$ cat src/rtl/tdm_rx_buffer.sv
// -----------------------------------------------------------------------------
// tdm_rx_buffer
//
// Purpose:
//   Receives one TDM audio stream (ADC side), deserializes each slot into an
//   IO_WIDTH-bit two's-complement sample (MSB first on the wire) and stores a
//   whole frame in one half of a ping-pong buffer.  The DSP core reads the
//   other half through a registered read port.  frame_tick pulses for one
//   clk cycle whenever a freshly completed frame becomes readable.
//
//   sclk_in, fs_in and sdata_in are asynchronous to clk.  They pass through
//   2-FF synchronizers; sclk gets an extra history stage for rise detection.
//   Correct operation needs f_clk >= 4 * f_sclk.
//
//   Framing: fs is high on the sclk rise that carries slot 0 MSB (no 1-bit
//   delay).  Only bits 0..IO_WIDTH-1 of each SLOT_WIDTH-bit slot are kept.
//
// Ports:
//   clk         in   core clock
//   reset_n     in   asynchronous active-low reset
//   sclk_in     in   TDM bit clock (async)
//   fs_in       in   TDM frame sync (async)
//   sdata_in    in   TDM serial data (async)
//   rd_addr     in   channel read address
//   rd_data     out  sample at rd_addr in the read bank, 1-cycle latency
//   frame_tick  out  1-cycle pulse: new frame readable
//   frame_ack   in   core pulse: finished with the current read bank
//   overrun     out  sticky: bank swap with no ack since the previous tick
//   frame_err   out  sticky: frame sync seen mid-frame
//   err_clr     in   clears overrun and frame_err (a same-cycle set wins)
//
// Optional feature (macro TDM_RX_CLIP_DETECT_EN):
//   clip_flags  out  per-channel sticky full-scale detect
//   clip_clr    in   clears clip_flags (a same-cycle set wins)
//   With the macro undefined these ports and their logic do not exist.
// -----------------------------------------------------------------------------
module tdm_rx_buffer #(
    parameter int IO_WIDTH      = 24,
    parameter int SLOT_WIDTH    = 32,
    parameter int NUM_CHANNELS  = 8,
    parameter int CH_ADDR_WIDTH = 3
) (
    input  logic                     clk,
    input  logic                     reset_n,
    input  logic                     sclk_in,
    input  logic                     fs_in,
    input  logic                     sdata_in,
    input  logic [CH_ADDR_WIDTH-1:0] rd_addr,
    output logic [IO_WIDTH-1:0]      rd_data,
    output logic                     frame_tick,
    input  logic                     frame_ack,
    output logic                     overrun,
    output logic                     frame_err,
    input  logic                     err_clr
`ifdef TDM_RX_CLIP_DETECT_EN
    ,
    output logic [NUM_CHANNELS-1:0]  clip_flags,
    input  logic                     clip_clr
`endif
);

    localparam int BIT_CNT_W = (SLOT_WIDTH > 1) ? $clog2(SLOT_WIDTH) : 1;
    localparam int MEM_DEPTH = 2 * NUM_CHANNELS;

    localparam logic [BIT_CNT_W-1:0]     LAST_DATA_BIT = BIT_CNT_W'(IO_WIDTH - 1);
    localparam logic [BIT_CNT_W-1:0]     LAST_SLOT_BIT = BIT_CNT_W'(SLOT_WIDTH - 1);
    localparam logic [CH_ADDR_WIDTH-1:0] LAST_CH       = CH_ADDR_WIDTH'(NUM_CHANNELS - 1);

    typedef enum logic [1:0] {
        ST_IDLE    = 2'd0,
        ST_RECV    = 2'd1,
        ST_WAIT_FS = 2'd2
    } state_t;

    // ------------------------------------------------------------------
    // Synchronizers and edge detection
    // ------------------------------------------------------------------
    // Index 0 is the first stage, 1 the settled stage, 2 (sclk only) the
    // history stage used for rise detection.
    logic [2:0] sclk_sync_q;
    logic [1:0] fs_sync_q;
    logic [1:0] sdata_sync_q;

    // fs level seen at the previous sclk rise; fs_rise is judged on the
    // bit grid rather than on clk so that fs and data stay bit-aligned.
    logic       fs_prev_q, fs_prev_d;

    logic       sclk_rise;
    logic       fs_bit;
    logic       data_bit;
    logic       fs_rise;

    assign sclk_rise = sclk_sync_q[1] & ~sclk_sync_q[2];
    assign fs_bit    = fs_sync_q[1];
    assign data_bit  = sdata_sync_q[1];
    assign fs_rise   = sclk_rise & fs_bit & ~fs_prev_q;

    always_comb begin
        fs_prev_d = fs_prev_q;
        if (sclk_rise) begin
            fs_prev_d = fs_bit;
        end
    end

    // ------------------------------------------------------------------
    // Receive FSM and deserializer
    // ------------------------------------------------------------------
    state_t                   state_q, state_d;
    logic [BIT_CNT_W-1:0]     bit_cnt_q, bit_cnt_d;
    logic [CH_ADDR_WIDTH-1:0] slot_cnt_q, slot_cnt_d;
    logic [IO_WIDTH-1:0]      shift_q, shift_d;

    // Sample write staged one clk after its last bit is captured.
    logic                     wr_en_q, wr_en_d;
    logic                     wr_last_q, wr_last_d;
    logic [CH_ADDR_WIDTH-1:0] wr_addr_q, wr_addr_d;
    logic [IO_WIDTH-1:0]      wr_data_q, wr_data_d;

    // Capture position for the current bit: either the running counters or
    // slot 0 bit 0 when this bit opens a frame.
    logic                     capture;
    logic [BIT_CNT_W-1:0]     cap_bit;
    logic [CH_ADDR_WIDTH-1:0] cap_slot;
    logic                     ferr_set;

    always_comb begin
        state_d    = state_q;
        bit_cnt_d  = bit_cnt_q;
        slot_cnt_d = slot_cnt_q;
        shift_d    = shift_q;
        wr_en_d    = 1'b0;
        wr_last_d  = 1'b0;
        wr_addr_d  = wr_addr_q;
        wr_data_d  = wr_data_q;
        capture    = 1'b0;
        cap_bit    = bit_cnt_q;
        cap_slot   = slot_cnt_q;
        ferr_set   = 1'b0;

        if (sclk_rise) begin
            case (state_q)
                ST_IDLE, ST_WAIT_FS: begin
                    if (fs_rise) begin
                        capture  = 1'b1;
                        cap_bit  = '0;
                        cap_slot = '0;
                    end
                end
                ST_RECV: begin
                    capture = 1'b1;
                    // Early frame sync: drop the partial frame and let this
                    // bit start a new one.  Already-written samples of the
                    // dropped frame are simply overwritten later.
                    if (fs_rise) begin
                        ferr_set = 1'b1;
                        cap_bit  = '0;
                        cap_slot = '0;
                    end
                end
                default: begin
                    capture = 1'b0;
                end
            endcase
        end

        if (capture) begin
            state_d = ST_RECV;

            if (cap_bit <= LAST_DATA_BIT) begin
                shift_d = {shift_q[IO_WIDTH-2:0], data_bit};
            end

            if (cap_bit == LAST_DATA_BIT) begin
                wr_en_d   = 1'b1;
                wr_addr_d = cap_slot;
                wr_data_d = {shift_q[IO_WIDTH-2:0], data_bit};
                wr_last_d = (cap_slot == LAST_CH);
            end

            if (cap_bit == LAST_SLOT_BIT) begin
                bit_cnt_d = '0;
                if (cap_slot == LAST_CH) begin
                    slot_cnt_d = '0;
                    state_d    = ST_WAIT_FS;
                end else begin
                    slot_cnt_d = cap_slot + 1'b1;
                end
            end else begin
                bit_cnt_d  = cap_bit + 1'b1;
                slot_cnt_d = cap_slot;
            end
        end
    end

    // ------------------------------------------------------------------
    // Bank control, handshake and error flags
    // ------------------------------------------------------------------
    logic                swap_q, swap_d;
    logic                wr_bank_q, wr_bank_d;
    logic                rd_bank_q, rd_bank_d;
    logic                ack_pend_q, ack_pend_d;
    logic                overrun_q, overrun_d;
    logic                frame_err_q, frame_err_d;
    logic                rd_bank_sel;
    logic [IO_WIDTH-1:0] rd_data_q, rd_data_d;

    logic [IO_WIDTH-1:0] mem_q [MEM_DEPTH];

    always_comb begin
        // Swap one clk after the final sample of the frame lands in memory.
        swap_d    = wr_en_q & wr_last_q;
        wr_bank_d = wr_bank_q;
        rd_bank_d = rd_bank_q;
        if (swap_q) begin
            wr_bank_d = ~wr_bank_q;
            rd_bank_d = wr_bank_q;
        end

        // An ack in the swap cycle retires the previous tick; the new tick
        // then becomes the one awaiting acknowledgement.
        ack_pend_d = ack_pend_q;
        if (swap_q) begin
            ack_pend_d = 1'b1;
        end else if (frame_ack) begin
            ack_pend_d = 1'b0;
        end

        overrun_d   = (swap_q & ack_pend_q & ~frame_ack) | (overrun_q & ~err_clr);
        frame_err_d = ferr_set | (frame_err_q & ~err_clr);

        // A read issued in the swap cycle must already see the new bank.
        rd_bank_sel = swap_q ? wr_bank_q : rd_bank_q;
        rd_data_d   = mem_q[{rd_bank_sel, rd_addr}];
    end

    always_ff @(posedge clk or negedge reset_n) begin
        if (!reset_n) begin
            sclk_sync_q  <= '0;
            fs_sync_q    <= '0;
            sdata_sync_q <= '0;
            fs_prev_q    <= 1'b0;
            state_q      <= ST_IDLE;
            bit_cnt_q    <= '0;
            slot_cnt_q   <= '0;
            shift_q      <= '0;
            wr_en_q      <= 1'b0;
            wr_last_q    <= 1'b0;
            wr_addr_q    <= '0;
            wr_data_q    <= '0;
            swap_q       <= 1'b0;
            wr_bank_q    <= 1'b0;
            rd_bank_q    <= 1'b1;
            ack_pend_q   <= 1'b0;
            overrun_q    <= 1'b0;
            frame_err_q  <= 1'b0;
            rd_data_q    <= '0;
        end else begin
            sclk_sync_q  <= {sclk_sync_q[1:0], sclk_in};
            fs_sync_q    <= {fs_sync_q[0], fs_in};
            sdata_sync_q <= {sdata_sync_q[0], sdata_in};
            fs_prev_q    <= fs_prev_d;
            state_q      <= state_d;
            bit_cnt_q    <= bit_cnt_d;
            slot_cnt_q   <= slot_cnt_d;
            shift_q      <= shift_d;
            wr_en_q      <= wr_en_d;
            wr_last_q    <= wr_last_d;
            wr_addr_q    <= wr_addr_d;
            wr_data_q    <= wr_data_d;
            swap_q       <= swap_d;
            wr_bank_q    <= wr_bank_d;
            rd_bank_q    <= rd_bank_d;
            ack_pend_q   <= ack_pend_d;
            overrun_q    <= overrun_d;
            frame_err_q  <= frame_err_d;
            rd_data_q    <= rd_data_d;
        end
    end

    // Sample RAM: intentionally not reset.
    always_ff @(posedge clk) begin
        if (wr_en_q) begin
            mem_q[{wr_bank_q, wr_addr_q}] <= wr_data_q;
        end
    end

    assign rd_data    = rd_data_q;
    assign frame_tick = swap_q;
    assign overrun    = overrun_q;
    assign frame_err  = frame_err_q;

`ifdef TDM_RX_CLIP_DETECT_EN
    // ------------------------------------------------------------------
    // Full-scale detect on every sample written
    // ------------------------------------------------------------------
    localparam logic [IO_WIDTH-1:0] FS_POS = {1'b0, {(IO_WIDTH-1){1'b1}}};
    localparam logic [IO_WIDTH-1:0] FS_NEG = {1'b1, {(IO_WIDTH-1){1'b0}}};

    logic [NUM_CHANNELS-1:0] clip_q, clip_d;
    logic [NUM_CHANNELS-1:0] clip_set;

    always_comb begin
        clip_set = '0;
        if (wr_en_q && ((wr_data_q == FS_POS) || (wr_data_q == FS_NEG))) begin
            clip_set[wr_addr_q] = 1'b1;
        end
        clip_d = clip_set | (clip_q & ~{NUM_CHANNELS{clip_clr}});
    end

    always_ff @(posedge clk or negedge reset_n) begin
        if (!reset_n) begin
            clip_q <= '0;
        end else begin
            clip_q <= clip_d;
        end
    end

    assign clip_flags = clip_q;
`endif

endmodule

$ cat config.mk
export PLATFORM = asap7
export DESIGN_NAME = tdm_rx_buffer
export DESIGN_NICKNAME = d
export VERILOG_FILES = /design/src/rtl/tdm_rx_buffer.sv
export SDC_FILE = /design/constraint.sdc
export NUM_CORES = 1
export LEC_CHECK = 0
export ABC_AREA = 1
export BUFFER_PORTS_ARGS = -buffer_cell BUFx3_ASAP7_75t_R
export CORE_ASPECT_RATIO = 0.5
export CORE_MARGIN = 0.75
export CORE_UTILIZATION = 64
export CORNER = WC
export DETAILED_ROUTE_END_ITERATION = 10
export PLACE_DENSITY = 0.86
export SETUP_SLACK_MARGIN = 30.0
export SLEW_MARGIN = 20
export SYNTH_ARGS = -nofsm -noshare
export SYNTH_HDL_FRONTEND = slang
export SYNTH_SLANG_ARGS = --single-unit
$ cat constraint.sdc
# times in ps, capacitances in fF
create_clock -name clk -period 1020 [get_ports clk]
set_input_delay 102 -clock clk [delete_from_list [all_inputs] [get_ports clk]]
set_output_delay 102 -clock clk [all_outputs]
set_load 1 [all_outputs]
==> results of run 1 <==
flip-flops by register name, summed over array words and instances (netlist names), 2 cells and up:
register / count
mem_q: 384
rd_data: 24
wr_data_q: 24
shift_q: 23
bit_cnt_q: 5
sclk_sync_q: 3
slot_cnt_q: 3
wr_addr_q: 3
fs_sync_q: 2
sdata_sync_q: 2
state_q: 2
final timing paths:
kind                         startpoint             end  slack (ps)  cells past startpoint
hold reg to reg            fs_sync_q[0]    fs_sync_q[1]          67                      1
setup reg to reg           wr_addr_q[2]     mem_q[4][3]         423                      6
hold / removal                  reset_n      rd_data[6]          13                      2
min in group clk                sclk_in  sclk_sync_q[0]          13                      3
setup / recovery           wr_addr_q[2]     mem_q[4][3]         423                      6
max in group asynchronous       reset_n      shift_q[4]         798                      4
routing by layer:
metal | vias to the layer above | part of all wire, % | global-route usage (%)
M1 | 7511 | - | -
M2 | 10900 | 36 | 33.17
M3 | 1332 | 48 | 27.12
M4 | 84 | 15 | 3.057
M5 | 0 | 1.3 | 1.049
M6 | 0 | 0 | 0
M7 | - | 0 | 0
synth_stat cells, types with 2 or more instances:
| cell type | count |
|---|---|
| OAI21x1_ASAP7_75t_R | 90 |
| NOR2x1_ASAP7_75t_R | 405 |
| BUFx2_ASAP7_75t_R | 187 |
| OA21x2_ASAP7_75t_R | 2 |
| BUFx12f_ASAP7_75t_R | 2 |
| OAI22x1_ASAP7_75t_R | 6 |
| NOR3x1_ASAP7_75t_R | 3 |
| BUFx6f_ASAP7_75t_R | 3 |
| NAND2x2_ASAP7_75t_R | 2 |
| AND3x1_ASAP7_75t_R | 24 |
| XOR2x2_ASAP7_75t_R | 3 |
| OR3x1_ASAP7_75t_R | 59 |
| NAND2x1_ASAP7_75t_R | 17 |
| OA22x2_ASAP7_75t_R | 34 |
| DFFHQNx1_ASAP7_75t_R | 384 |
| AO22x1_ASAP7_75t_R | 11 |
| AOI21x1_ASAP7_75t_R | 108 |
| NAND3x1_ASAP7_75t_R | 2 |
| AND2x2_ASAP7_75t_R | 73 |
| AO32x1_ASAP7_75t_R | 2 |
| BUFx3_ASAP7_75t_R | 8 |
| DFFASRHQNx1_ASAP7_75t_R | 100 |
| INVx2_ASAP7_75t_R | 4 |
| AO21x1_ASAP7_75t_R | 651 |
| NOR2x2_ASAP7_75t_R | 3 |
| INVx1_ASAP7_75t_R | 82 |
metrics by stage:
step / std cells / hold slack [ps]
after global placement: 2380 / 67.91
after CTS: 2432 / 9.912
after detailed placement: 2382 / 69.50
after floorplan: 2371 / 59.16
after global routing: 2440 / 6.119
final: 2440 / 12.52
worst max-delay path: stages (launching register included):
cell and delay [ps]:
DFFASRHQNx1_ASAP7_75t_R 127, INVx1_ASAP7_75t_R 71, NAND2x1_ASAP7_75t_R 37, NOR2x1_ASAP7_75t_R 106, BUFx3_ASAP7_75t_R 139, NOR2x1_ASAP7_75t_R 44
AO21x1_ASAP7_75t_R 40
cell families (layout without fill, tap and decap cells):
kind of cell,after synthesis,count (layout),synth area share (%)
simple gates,591,591,16.96
compound gates,905,905,28.33
buf+inv,287,213,6.184
flops,484,484,48.30
other cells,1,100,0.01410
xor+xnor,4,4,0.2067
layout make-up:
type / instances / area [um2]
clock buffers: 37 / 9.769
repair buffers: 85 / 9.185
fillers: 2276 / 155.5
inverters: 87 / 4.010
flip-flops and latches: 484 / 149.9
clock inverters: 4 / 0.5832
well taps: 143 / 4.170
multi-input cells: 1500 / 141.2
tie cells: 100 / 4.374
what timing repair did:
item / in CTS / in global routing
hold endpoints to repair: 12 / 0
setup buffers: 0 / 0
hold buffers: 9 / 0
power by group:
group,switching (mW),internal [mW],total [mW]
Clock,0.146,0.159,0.306
Combinational,0.0387,0.0285,0.0693
Sequential,0.00851,0.427,0.437
==> results.md, run 1 <==
Worst setup path:
- The critical path startpoint category is a flop.
- The data arrival time of the critical path is ~720 ps.
- The maximum fanout along the worst path is 36.
- The worst setup path is captured at a flop.
- The critical path start-end classification is flop to flop.
- Data on the critical path is required at its endpoint by 1139 ps.

Finish:
- The library cell used most frequently in the layout, excluding fill and tap cells, is AO21x1_ASAP7_75t_R.
- The ratio of cells with drive above 1 in the final layout is 11.10%.
- The finished cells cover between 300 and 400 um2.
- The top cell types in the final layout, fill and taps aside, are AO21x1_ASAP7_75t_R (650), NOR2x1_ASAP7_75t_R (405), DFFHQNx1_ASAP7_75t_R (384), AOI21x1_ASAP7_75t_R (108).
- The fraction of the core area covered by cells at the end of the flow is between 60% and 70%.
- The area added between synthesis and finish is 4.149%.
- The number of antenna diodes in the final layout is 0.
- The final-stage net count is 2291.

STA:
- After layout, the minimum clock period comes to roughly 600 ps.
- The final max-slew violation count is 0.
- Setup violations remaining at the end of the flow were counted as 0.
- The share of the clock period used by the worst path is roughly three fifths.
- The worst-margin pin slew is 246.2 ps.
- Setup repair after global routing left no endpoint under its margin.
- The worst pin sits at a relative slew slack of ~23%.
- The setup clock skew after layout is 15.98 ps.
- The final count of hold timing violations was 0.
- Adding up every negative setup slack in the final design gives 0 ps.
- The highest clock rate is between 1500 and 2000 MHz.
- The final worst setup slack is between 400 and 500 ps.

Clock tree:
- The root buffer cell is BUFx8_ASAP7_75t_R.
- The clock passes through at most 3 buffers.
- Clock-pin slew was measured on the worst setup and hold paths at 28 ps.
- In this run, post-CTS repair resized a total of 0 instances.
- Clock tree synthesis found a total of 484 sinks.
- The number of CTS-inserted buffers is 23.
- In this run the number of H-tree levels came out at 1.
- The TritonCTS clock tree is done.
- For the worst-skew pair, the clock arrives at the later sink with an insertion delay of about 140 ps.

Routing:
- The wire length on M2 is 2.211 mm.
- Before antenna repair, the detailed router went through 4 iterations.
- After detailed routing, the average wire length per cell comes to 2.500 um.
- After detailed routing, the number of vias per cell comes to 8.125.
- The detailed router finished its first iteration with approximately 450 violations.
- The final wirelength is approximately 6.1 mm.
- The number of remaining DRC errors is 0.
- In the detailed route, the total length drawn on M4 is about 900 um.
- The routed via count is about 20000.
- Summed over all nets, wire length on M3 after detailed routing comes to ~2.9 mm.
- The detail route stage leaves a number of antenna-violating nets equal to 0.

Yosys:
- Yosys attributes the largest share of cell area to DFFHQNx1_ASAP7_75t_R (36%), AO21x1_ASAP7_75t_R (18%), DFFASRHQNx1_ASAP7_75t_R (12%), NOR2x1_ASAP7_75t_R (11%), BUFx2_ASAP7_75t_R (4.4%).
- In this run, synthesis produced a sequential element count of ~480.
- The average instance in the mapped netlist occupies roughly 0.14 um2.
- The proportion of synthesized chip area in sequential cells is about 48%.
- The synthesized netlist contains 33 unique library cells.
- The count of synthesis-stage warnings from yosys is 1.
- The most used flip-flop cell after synthesis is DFFHQNx1_ASAP7_75t_R.
- The share of flip-flops with an asynchronous set or reset is ~21%.
- The synthesized design devotes to its leading area cell type 36.09% of total area.
- The cell taking the most area after synthesis is DFFHQNx1_ASAP7_75t_R.
- The synthesized area is slightly above 300 um2.
- In the synthesized netlist, the number of instances is 2272.

Global route:
- The number of global-route vias before repair is around 18000.
- The total congestion overflow is 0.
- Across every metal layer, demand over resource in global routing totals 13.23%.
- The pin count of the biggest net entering global routing is 109.
- The first global-routing pass estimated approximately 9.5 mm of wire.

Place:
- The global placement routability congestion is 0.5472.
- Summed over all nets, the half-perimeter wirelength after detailed placement is 3.372 mm.
- Once placement finished, the instance area stood at slightly above 300 um2.
- The worst slack at placement is ~420 ps.
- The number of port buffers is 36.

Worst hold path:
- The path type of the worst min-delay path is input pin to asynchronous set/reset pin.

Floorplanning:
- The boundary pin count is 37.
- For this configuration, the core starts out at a cell density of roughly two thirds.
- Measured along the y axis, the die boundary spans 17.07 um.
- The area of the core is approximately 480 um2.
- The number of rows created at floorplan is between 50 and 60.
- The total die area is 557.1 um2.
- The floorplan step set the die width to 32.64 um.

Job:
- The tool flagged a number of max-cap violations equal to 0.

Power and ir drop:
- The power density relative to cell area is between 2000 and 3000 nW/um2.
- Power comes to 0.8117 mW.
- In this run the static leakage power is 3798 nW.
- The worst vdd rail ir drop is ~1.6 mV.

Status:
- The run finished with clean final reports.
No activity file was read; power rests on OpenSTA's default activity.
==> run 2: changes to the inputs <==
--- a/config.mk
+++ b/config.mk
@@ -9,10 +9,10 @@
 export BUFFER_PORTS_ARGS = -buffer_cell BUFx3_ASAP7_75t_R
 export CORE_ASPECT_RATIO = 0.5
 export CORE_MARGIN = 0.75
-export CORE_UTILIZATION = 64
+export CORE_UTILIZATION = 57
 export CORNER = WC
 export DETAILED_ROUTE_END_ITERATION = 10
-export PLACE_DENSITY = 0.86
+export PLACE_DENSITY = 0.81
 export SETUP_SLACK_MARGIN = 30.0
 export SLEW_MARGIN = 20
 export SYNTH_ARGS = -nofsm -noshare
==> constraint.sdc (replaced) <==
# times in ps, capacitances in fF
create_clock -name clk -period 537 [get_ports clk]
set_input_delay 53.7 -clock clk [delete_from_list [all_inputs] [get_ports clk]]
set_output_delay 53.7 -clock clk [all_outputs]
set_load 1 [all_outputs]
==> run 2 against run 1 <==
  * The flow now finishes with violations (hold timing)
  * Cell count rose by 2.1%
  * Critical path depth grew 1
  * Fmax increased by 25%
  * Clock skew shrank 1.2 ps
  * Non-clock buffer count grew 41
  * Setup slack lost 360 ps
  * Combinational power increased by 86%
  * Die area is 11% higher
  * Clock power up 82%
  * Via count rose by 0.98%
  * Sequential power up 90%
  * Register-to-register slack worse by 360 ps
  * Largest cell class unchanged
==> results.md, run 2 (synthesis gave the netlist of run 1 again) <==
Finish:
- The number of fillers in the final layout was 2593 (was 2276).
- The commonest non-fill, non-tap cell in the layout was AO21x1_ASAP7_75t_R (unchanged).
- The flip-flop count of the largest register, all copies and words added is 384 (unchanged).
- The fraction of the core area covered by cells at the end of the flow is 61.06% (was 67.51%).
- The area added between synthesis and finish is 5.013% (was 4.149%).
- The register with the highest flop count is mem_q (unchanged).
- The count of antenna diodes in the layout is 0 (unchanged).
- The final-stage net count is 2333 (was 2291).
- Commonest non-fill, non-tap cells in the layout: AO21x1_ASAP7_75t_R (650), NOR2x1_ASAP7_75t_R (405), DFFHQNx1_ASAP7_75t_R (384), AOI21x1_ASAP7_75t_R (108) (unchanged).
- The ratio of cells with drive above 1 in the final layout came to 12.73% (was 11.10%).

Floorplanning:
- The total die area is 620.9 um2 (was 557.1 um2).
- The area of the core is 533.6 um2 (was 478.7 um2).
- The y dimension of the die came to 18.00 um (was 17.07 um).
- The number of rows created at floorplan was 60 (was 57).
- The effective utilization at floorplan is 58.15% (was 64.82%).
- The overall die width is 34.50 um (was 32.64 um).
- The boundary pin count is 37 (unchanged).

Status:
- Outcome: complete, but fails checks (was completed).
- The final reports fail on hold timing.

Clock tree:
- The maximum buffer depth of the clock tree came to 3 (unchanged).
- The clock sink count was 484 (unchanged).
- The clock latency of the later-clocked register in the worst-skew pair is 140 ps (was 136 ps).
- The number of gates resized after cts was 0 (unchanged).
- The number of H-tree levels came to 1 (unchanged).
- The root buffer cell is BUFx8_ASAP7_75t_R (unchanged).
- The clock input transition at the sequential cells of the worst setup and hold paths is 27 ps (was 28 ps).
- The number of CTS-inserted buffers came to 24 (was 23).
- The TritonCTS clock tree is done (unchanged).

Global route:
- The total congestion overflow is 0 (unchanged).
- The number of global-route vias before repair came to 17790 (was 18150).
- The pin count of the biggest net entering global routing came to 67 (was 109).
- The global-route total usage across every layer is 11.70% (was 13.23%).
- The wire length of the first global-routing pass is 9.447 mm (was 9.509 mm).

STA:
- The headroom to the max-slew limit was 24.60% (was 23.08%).
- The worst hold margin is -6.277 ps (was 12.52 ps).
- The share of the clock period used by the worst path was 88.77% (was 58.57%).
- RSZ-0062 raised after global routing: no (unchanged).
- The post-route minimum period was 476.7 ps (was 597.4 ps).
- The setup TNS is 0 ps (unchanged).
- The final count of hold timing violations is 5 (was 0).
- The setup clock skew after layout is 14.80 ps (was 15.98 ps).
- The number of endpoints failing setup at the final stage is 0 (unchanged).
- The final max-slew violation count is 0 (unchanged).
- The highest clock rate is 2098 MHz (was 1674 MHz).
- The worst-margin pin slew was 241.3 ps (was 246.2 ps).
- The final worst setup slack is 60.32 ps (was 422.6 ps).

Worst setup path:
- The maximum fanout along the worst path is 24 (was 36).
- The endpoint kind of the worst setup timing path is a flop (unchanged).
- The critical path startpoint category is a flop (unchanged).
- The critical path start-end classification is flop to flop (unchanged).
- The data arrival time of the critical path is 578 ps (was 716 ps).
- The cell depth of the worst flop-to-flop path is 7 (was 6).
- The required time at the worst-slack endpoint is 639 ps (was 1139 ps).

Job:
- The number of max-capacitance violations reported is 0 (unchanged).

Power and ir drop:
- The power density relative to cell area is 4650 nW/um2 (was 2512 nW/um2).
- The static leakage power is 3869 nW (was 3798 nW).
- The worst vdd rail ir drop is 2.355 mV (was 1.563 mV).

Place:
- The global placement routability congestion is 0.5630 (was 0.5472).
- The number of port buffers was 36 (unchanged).
- The worst slack at placement is 68.45 ps (was 420.9 ps).
- The sum of net half-perimeters after detailed placement is 3.626 mm (was 3.372 mm).

Routing:
- The routed via count was 20020 (was 19830).
- The number of DRC violations after detailed-routing iteration 0 is 547 (was 446).
- The via density per instance is 8.034 (was 8.125).
- The final wirelength came to 6.059 mm (was 6.100 mm).
- The average wire length per cell after detail routing was 2.431 um (was 2.500 um).
- The detailed-routing iteration count for the pre-antenna-repair pass is 4 (unchanged).
- The number of remaining DRC errors was 0 (unchanged).
- The final antenna-violating net count is 0 (unchanged).

Worst hold path:
- The path type of the worst min-delay path is input pin to asynchronous set/reset pin (unchanged).
[run 2: metal layers]
layer | global-route usage [%] | vias up | routed length [um]
M2 | 30.40 | 11090 | 2385
M3 | 23.30 | 1229 | 2862
M5 | 1.115 | 0 | 86
M7 | 0 | - | 0
M1 | - | 7597 | -
M6 | 0 | 0 | 0
M4 | 2.272 | 109 | 724
[run 2: repair_timing]
| item | in CTS | in global routing |
|---|---|---|
| hold buffers | 21 | 0 |
| setup buffers | 0 | 0 |
| endpoints found under the hold margin | 39 | 0 |
[run 2: worst paths after layout]
path / startpoint / slack [ps] / end
max: state_q[0] / 60 / wr_data_q[1]
min: reset_n / -6 / frame_err
max reg2reg: state_q[0] / 60 / wr_data_q[1]
min reg2reg: fs_sync_q[0] / 64 / fs_sync_q[1]
max in group asynchronous: reset_n / 441 / rd_bank_q
min in group clk: sclk_in / 17 / sclk_sync_q[0]
[run 2: layout make-up]
cell class / count / area, um2 / area share, %
clock inverter: 5 / 0.5832 / 0.1790
inverter: 87 / 4.010 / 1.230
timing repair buffer: 126 / 12.15 / 3.727
clock buffer: 39 / 9.258 / 2.841
tap: 151 / 4.403 / 1.351
sequential: 484 / 149.9 / 46.00
multi-input combinational: 1500 / 141.2 / 43.33
tie: 100 / 4.374 / 1.342
[run 2: power breakdown]
part | switching [mW] | total, mW | internal [mW]
Sequential | 0.0162 | 0.829 | 0.811
Combinational | 0.0743 | 0.129 | 0.0523
Clock | 0.278 | 0.558 | 0.280
[run 2: per-stage QoR]
step | instance area (um2) | cells | power (mW)
floorplan | 314.6 | 2371 | 0.9574
global placement | 313.7 | 2421 | 0.9790
detailed placement | 313.7 | 2421 | 0.9801
CTS | 325.1 | 2486 | 1.515
global route | 325.8 | 2492 | 1.546
finish | 325.8 | 2492 | 1.515
[run 2: critical path, cell delays in order, from the launching register on]
cell and delay, ps:
DFFASRHQNx1_ASAP7_75t_R 128, NOR2x2_ASAP7_75t_R 37, INVx2_ASAP7_75t_R 32, NAND2x2_ASAP7_75t_R 38
NAND2x1_ASAP7_75t_R 34, OR4x1_ASAP7_75t_R 64, BUFx3_ASAP7_75t_R 69, OAI21x1_ASAP7_75t_R 31
==> run 3: changes to the inputs <==
--- a/config.mk
+++ b/config.mk
@@ -9,10 +9,10 @@
 export BUFFER_PORTS_ARGS = -buffer_cell BUFx3_ASAP7_75t_R
 export CORE_ASPECT_RATIO = 0.5
 export CORE_MARGIN = 0.75
-export CORE_UTILIZATION = 57
+export CORE_UTILIZATION = 63
 export CORNER = WC
 export DETAILED_ROUTE_END_ITERATION = 10
-export PLACE_DENSITY = 0.81
+export PLACE_DENSITY = 0.85
 export SETUP_SLACK_MARGIN = 30.0
 export SLEW_MARGIN = 20
 export SYNTH_ARGS = -nofsm -noshare
==> constraint.sdc (replaced) <==
# times in ps, capacitances in fF
create_clock -name clk -period 507 [get_ports clk]
set_input_delay 50.7 -clock clk [delete_from_list [all_inputs] [get_ports clk]]
set_output_delay 50.7 -clock clk [all_outputs]
set_load 1 [all_outputs]
==> run 3 against run 2 <==
  * The run now ends clean
  * Critical endpoint is now shift_q[14]
  * Global-route usage is 1.1 points higher
  * First-iteration DRC count is 4.2% higher
  * Utilization grew 6.3 points
  * Non-clock buffer count down 5
  * Worst hold slack improved by 22 ps
  * Sequential power grew 5.9%
  * Register-to-register slack worse by 13 ps
  * Clock skew up 0.58 ps
  * Sequential cell count unchanged
  * Count of clock-buffer cells in the layout is 5 lower
  * Cell area fell by 0.16%
  * Die area decreased by 8.9%
==> results.md, run 3 (synthesis gave the netlist of run 1 again) <==
Global route:
- The number of global-route vias before repair is 18040 (was 17790).
- The total congestion overflow came to 0 (unchanged).
- The global-route total usage across every layer was 12.80% (was 11.70%).
- The wire length of the first global-routing pass came to 9.457 mm (was 9.447 mm).
- The pin count of the biggest net entering global routing is 67 (unchanged).

STA:
- The share of the clock period used by the worst path is 90.64% (was 88.77%).
- The worst-margin pin slew is 247.2 ps (was 241.3 ps).
- The headroom to the max-slew limit is 22.75% (was 24.60%).
- The highest clock rate is 2176 MHz (was 2098 MHz).
- The post-route minimum period is 459.6 ps (was 476.7 ps).
- The final count of hold timing violations is 0 (was 5).
- RSZ-0062 raised after global routing: no (unchanged).
- The final max-slew violation count is 0 (unchanged).
- The setup TNS is 0 ps (unchanged).
- The number of endpoints failing setup at the final stage was 0 (unchanged).
- The setup clock skew after layout is 15.38 ps (was 14.80 ps).

Worst setup path:
- The endpoint of the most critical register-to-register path is shift_q[14] (was wr_data_q[1]).
- The number of buffers and inverters on the critical path is 1 (was 2).
- The cell depth of the worst flop-to-flop path is 7 (unchanged).
- The maximum fanout along the worst path is 21 (was 24).
- The required time at the worst-slack endpoint came to 605 ps (was 639 ps).
- The end point of the critical path is shift_q[14] (was wr_data_q[1]).
- The endpoint kind of the worst setup timing path was a flop (unchanged).
- The family of cells with the greatest summed delay on the critical path is simple AND/OR/NAND/NOR gates (unchanged).
- The critical path startpoint category is a flop (unchanged).
- The data arrival time of the critical path is 558 ps (was 578 ps).
- The start of the worst register-to-register path is sclk_sync_q[1] (was state_q[0]).
- The register-to-register setup slack is 47 ps (was 60 ps).
- The cell with the largest stage delay on the worst path is DFFASRHQNx1_ASAP7_75t_R (unchanged).
- The number of logic stages on the critical path including buffering is 7 (unchanged).
- The critical path start-end classification is flop to flop (unchanged).
- The startpoint of the most critical setup path is sclk_sync_q[1] (was state_q[0]).
- Cell Chain, Critical Path: NOR2x2, NAND2x1, OAI21x1, NOR2x2, BUFx2, OR3x1, OAI21x1 (was NOR2x2, INVx2, NAND2x2, NAND2x1, OR4x1, BUFx3, OAI21x1).
- The delay of the slowest critical-path stage is 109 ps (was 128 ps).

Finish:
- The flip-flop count of the largest register, all copies and words added was 384 (unchanged).
- The final-stage net count is 2327 (was 2333).
- The area added between synthesis and finish was 4.849% (was 5.013%).
- The commonest non-fill, non-tap cell in the layout is AO21x1_ASAP7_75t_R (unchanged).
- Commonest non-fill, non-tap cells in the layout: AO21x1_ASAP7_75t_R (650), NOR2x1_ASAP7_75t_R (405), DFFHQNx1_ASAP7_75t_R (384), AOI21x1_ASAP7_75t_R (108) (unchanged).
- The count of antenna diodes in the layout is 0 (unchanged).
- The ratio of cells with drive above 1 in the final layout came to 12.43% (was 12.73%).
- The fraction of the core area covered by cells at the end of the flow came to 67.38% (was 61.06%).
- The register with the highest flop count is mem_q (unchanged).

Clock tree:
- The clock latency of the later-clocked register in the worst-skew pair is 135 ps (was 140 ps).
- The number of H-tree levels is 1 (unchanged).
- The TritonCTS clock tree is done (unchanged).
- The number of CTS-inserted buffers is 23 (was 24).
- The clock sink count is 484 (unchanged).
- The root buffer cell is BUFx8_ASAP7_75t_R (unchanged).
- The clock input transition at the sequential cells of the worst setup and hold paths came to 27 ps (about the same).
- The maximum buffer depth of the clock tree is 3 (unchanged).

Place:
- The global placement routability congestion came to 0.5523 (was 0.5630).
- The sum of net half-perimeters after detailed placement came to 3.585 mm (was 3.626 mm).
- The number of port buffers was 36 (unchanged).

Routing:
- The number of remaining DRC errors was 0 (unchanged).
- The final antenna-violating net count is 0 (unchanged).
- The via density per instance was 8.073 (was 8.034).
- The detailed-routing iteration count for the pre-antenna-repair pass is 4 (unchanged).
- The number of DRC violations after detailed-routing iteration 0 is 570 (was 547).
- The final wirelength is 6.037 mm (was 6.059 mm).
- The average wire length per cell after detail routing is 2.438 um (was 2.431 um).
- The routed via count is 19990 (was 20020).

Floorplanning:
- The number of rows created at floorplan was 57 (was 60).
- The overall die width is 32.89 um (was 34.50 um).
- The total die area was 565.4 um2 (was 620.9 um2).
- The boundary pin count came to 37 (unchanged).
- The y dimension of the die is 17.19 um (was 18.00 um).
- The effective utilization at floorplan is 64.26% (was 58.15%).
- The area of the core is 482.8 um2 (was 533.6 um2).

Job:
- The number of max-capacitance violations reported is 0 (unchanged).

Power and ir drop:
- The static leakage power is 3863 nW (was 3869 nW).
- The power density relative to cell area is 4925 nW/um2 (was 4650 nW/um2).
- The worst vdd rail ir drop is 2.805 mV (was 2.355 mV).

Worst hold path:
- The path type of the worst min-delay path is input pin to flop (was input pin to asynchronous set/reset pin).
- The worst hold path begins at sclk_in.

Status:
- Outcome: completed (was complete, but fails checks).
## run 3: layout make-up
class | count | area (um2)
Timing Repair Buffer | 121 | 12.19
Clock inverter | 7 | 0.5395
Inverter | 87 | 4.010
Sequential cell | 484 | 149.9
Multi-Input combinational cell | 1500 | 141.2
Tie cell | 100 | 4.374
Clock buffer | 34 | 8.981
Fill cell | 2400 | 157.5
Tap cell | 143 | 4.170
## run 3: timing repair
action | CTS | global route
hold buffers | 23 | 0
setup buffers | 0 | 2
endpoints found under the setup margin | 0 | 21
hold endpoints to repair | 45 | 0
## run 3: worst min-delay path: stages
cell and delay, ps:
BUFx2_ASAP7_75t_R 23, BUFx2_ASAP7_75t_R 26, BUFx2_ASAP7_75t_R 26, BUFx3_ASAP7_75t_R 24
BUFx2_ASAP7_75t_R 26
## run 3: worst min-delay path by stage
stage                            to  cells past startpoint
floorplan                 rd_bank_q                      0
global placement    sdata_sync_q[0]                      1
detailed placement     fs_sync_q[0]                      1
CTS                    fs_sync_q[0]                      5
global route         sclk_sync_q[0]                      5
finish               sclk_sync_q[0]                      5
## run 3: per-stage QoR
step           setup slack, ps  total power [mW]  area (um2)  instances  hold slack, ps
6_report                 47.43             1.602       325.3       2476           16.11
5_1_grt                  34.19             1.634       325.3       2476           12.58
4_1_cts                  39.82             1.601       324.7       2470           9.312
3_5_place_dp             48.17             1.039       313.4       2406           55.39
3_3_place_gp             58.17             1.038       313.4       2406           55.38
2_1_floorplan            67.55             1.014       314.6       2371           7.858
## run 3: power by group
| part | switching [mW] | total (mW) | internal [mW] | leakage [nW] |
|---|---|---|---|---|
| registers | 0.0177 | 0.878 | 0.858 | 1500 |
| clock network | 0.292 | 0.587 | 0.295 | 200 |
| logic | 0.0789 | 0.138 | 0.0567 | 2160 |
## run 3: routing by layer
layer	up-vias	wire length, um	track usage [%]
M6	0	0	0
M5	0	80	1.096
M2	11050	2297	33.75
M3	1282	2875	25.60
M1	7583	-	-
M7	-	0	0
M4	72	784	2.180
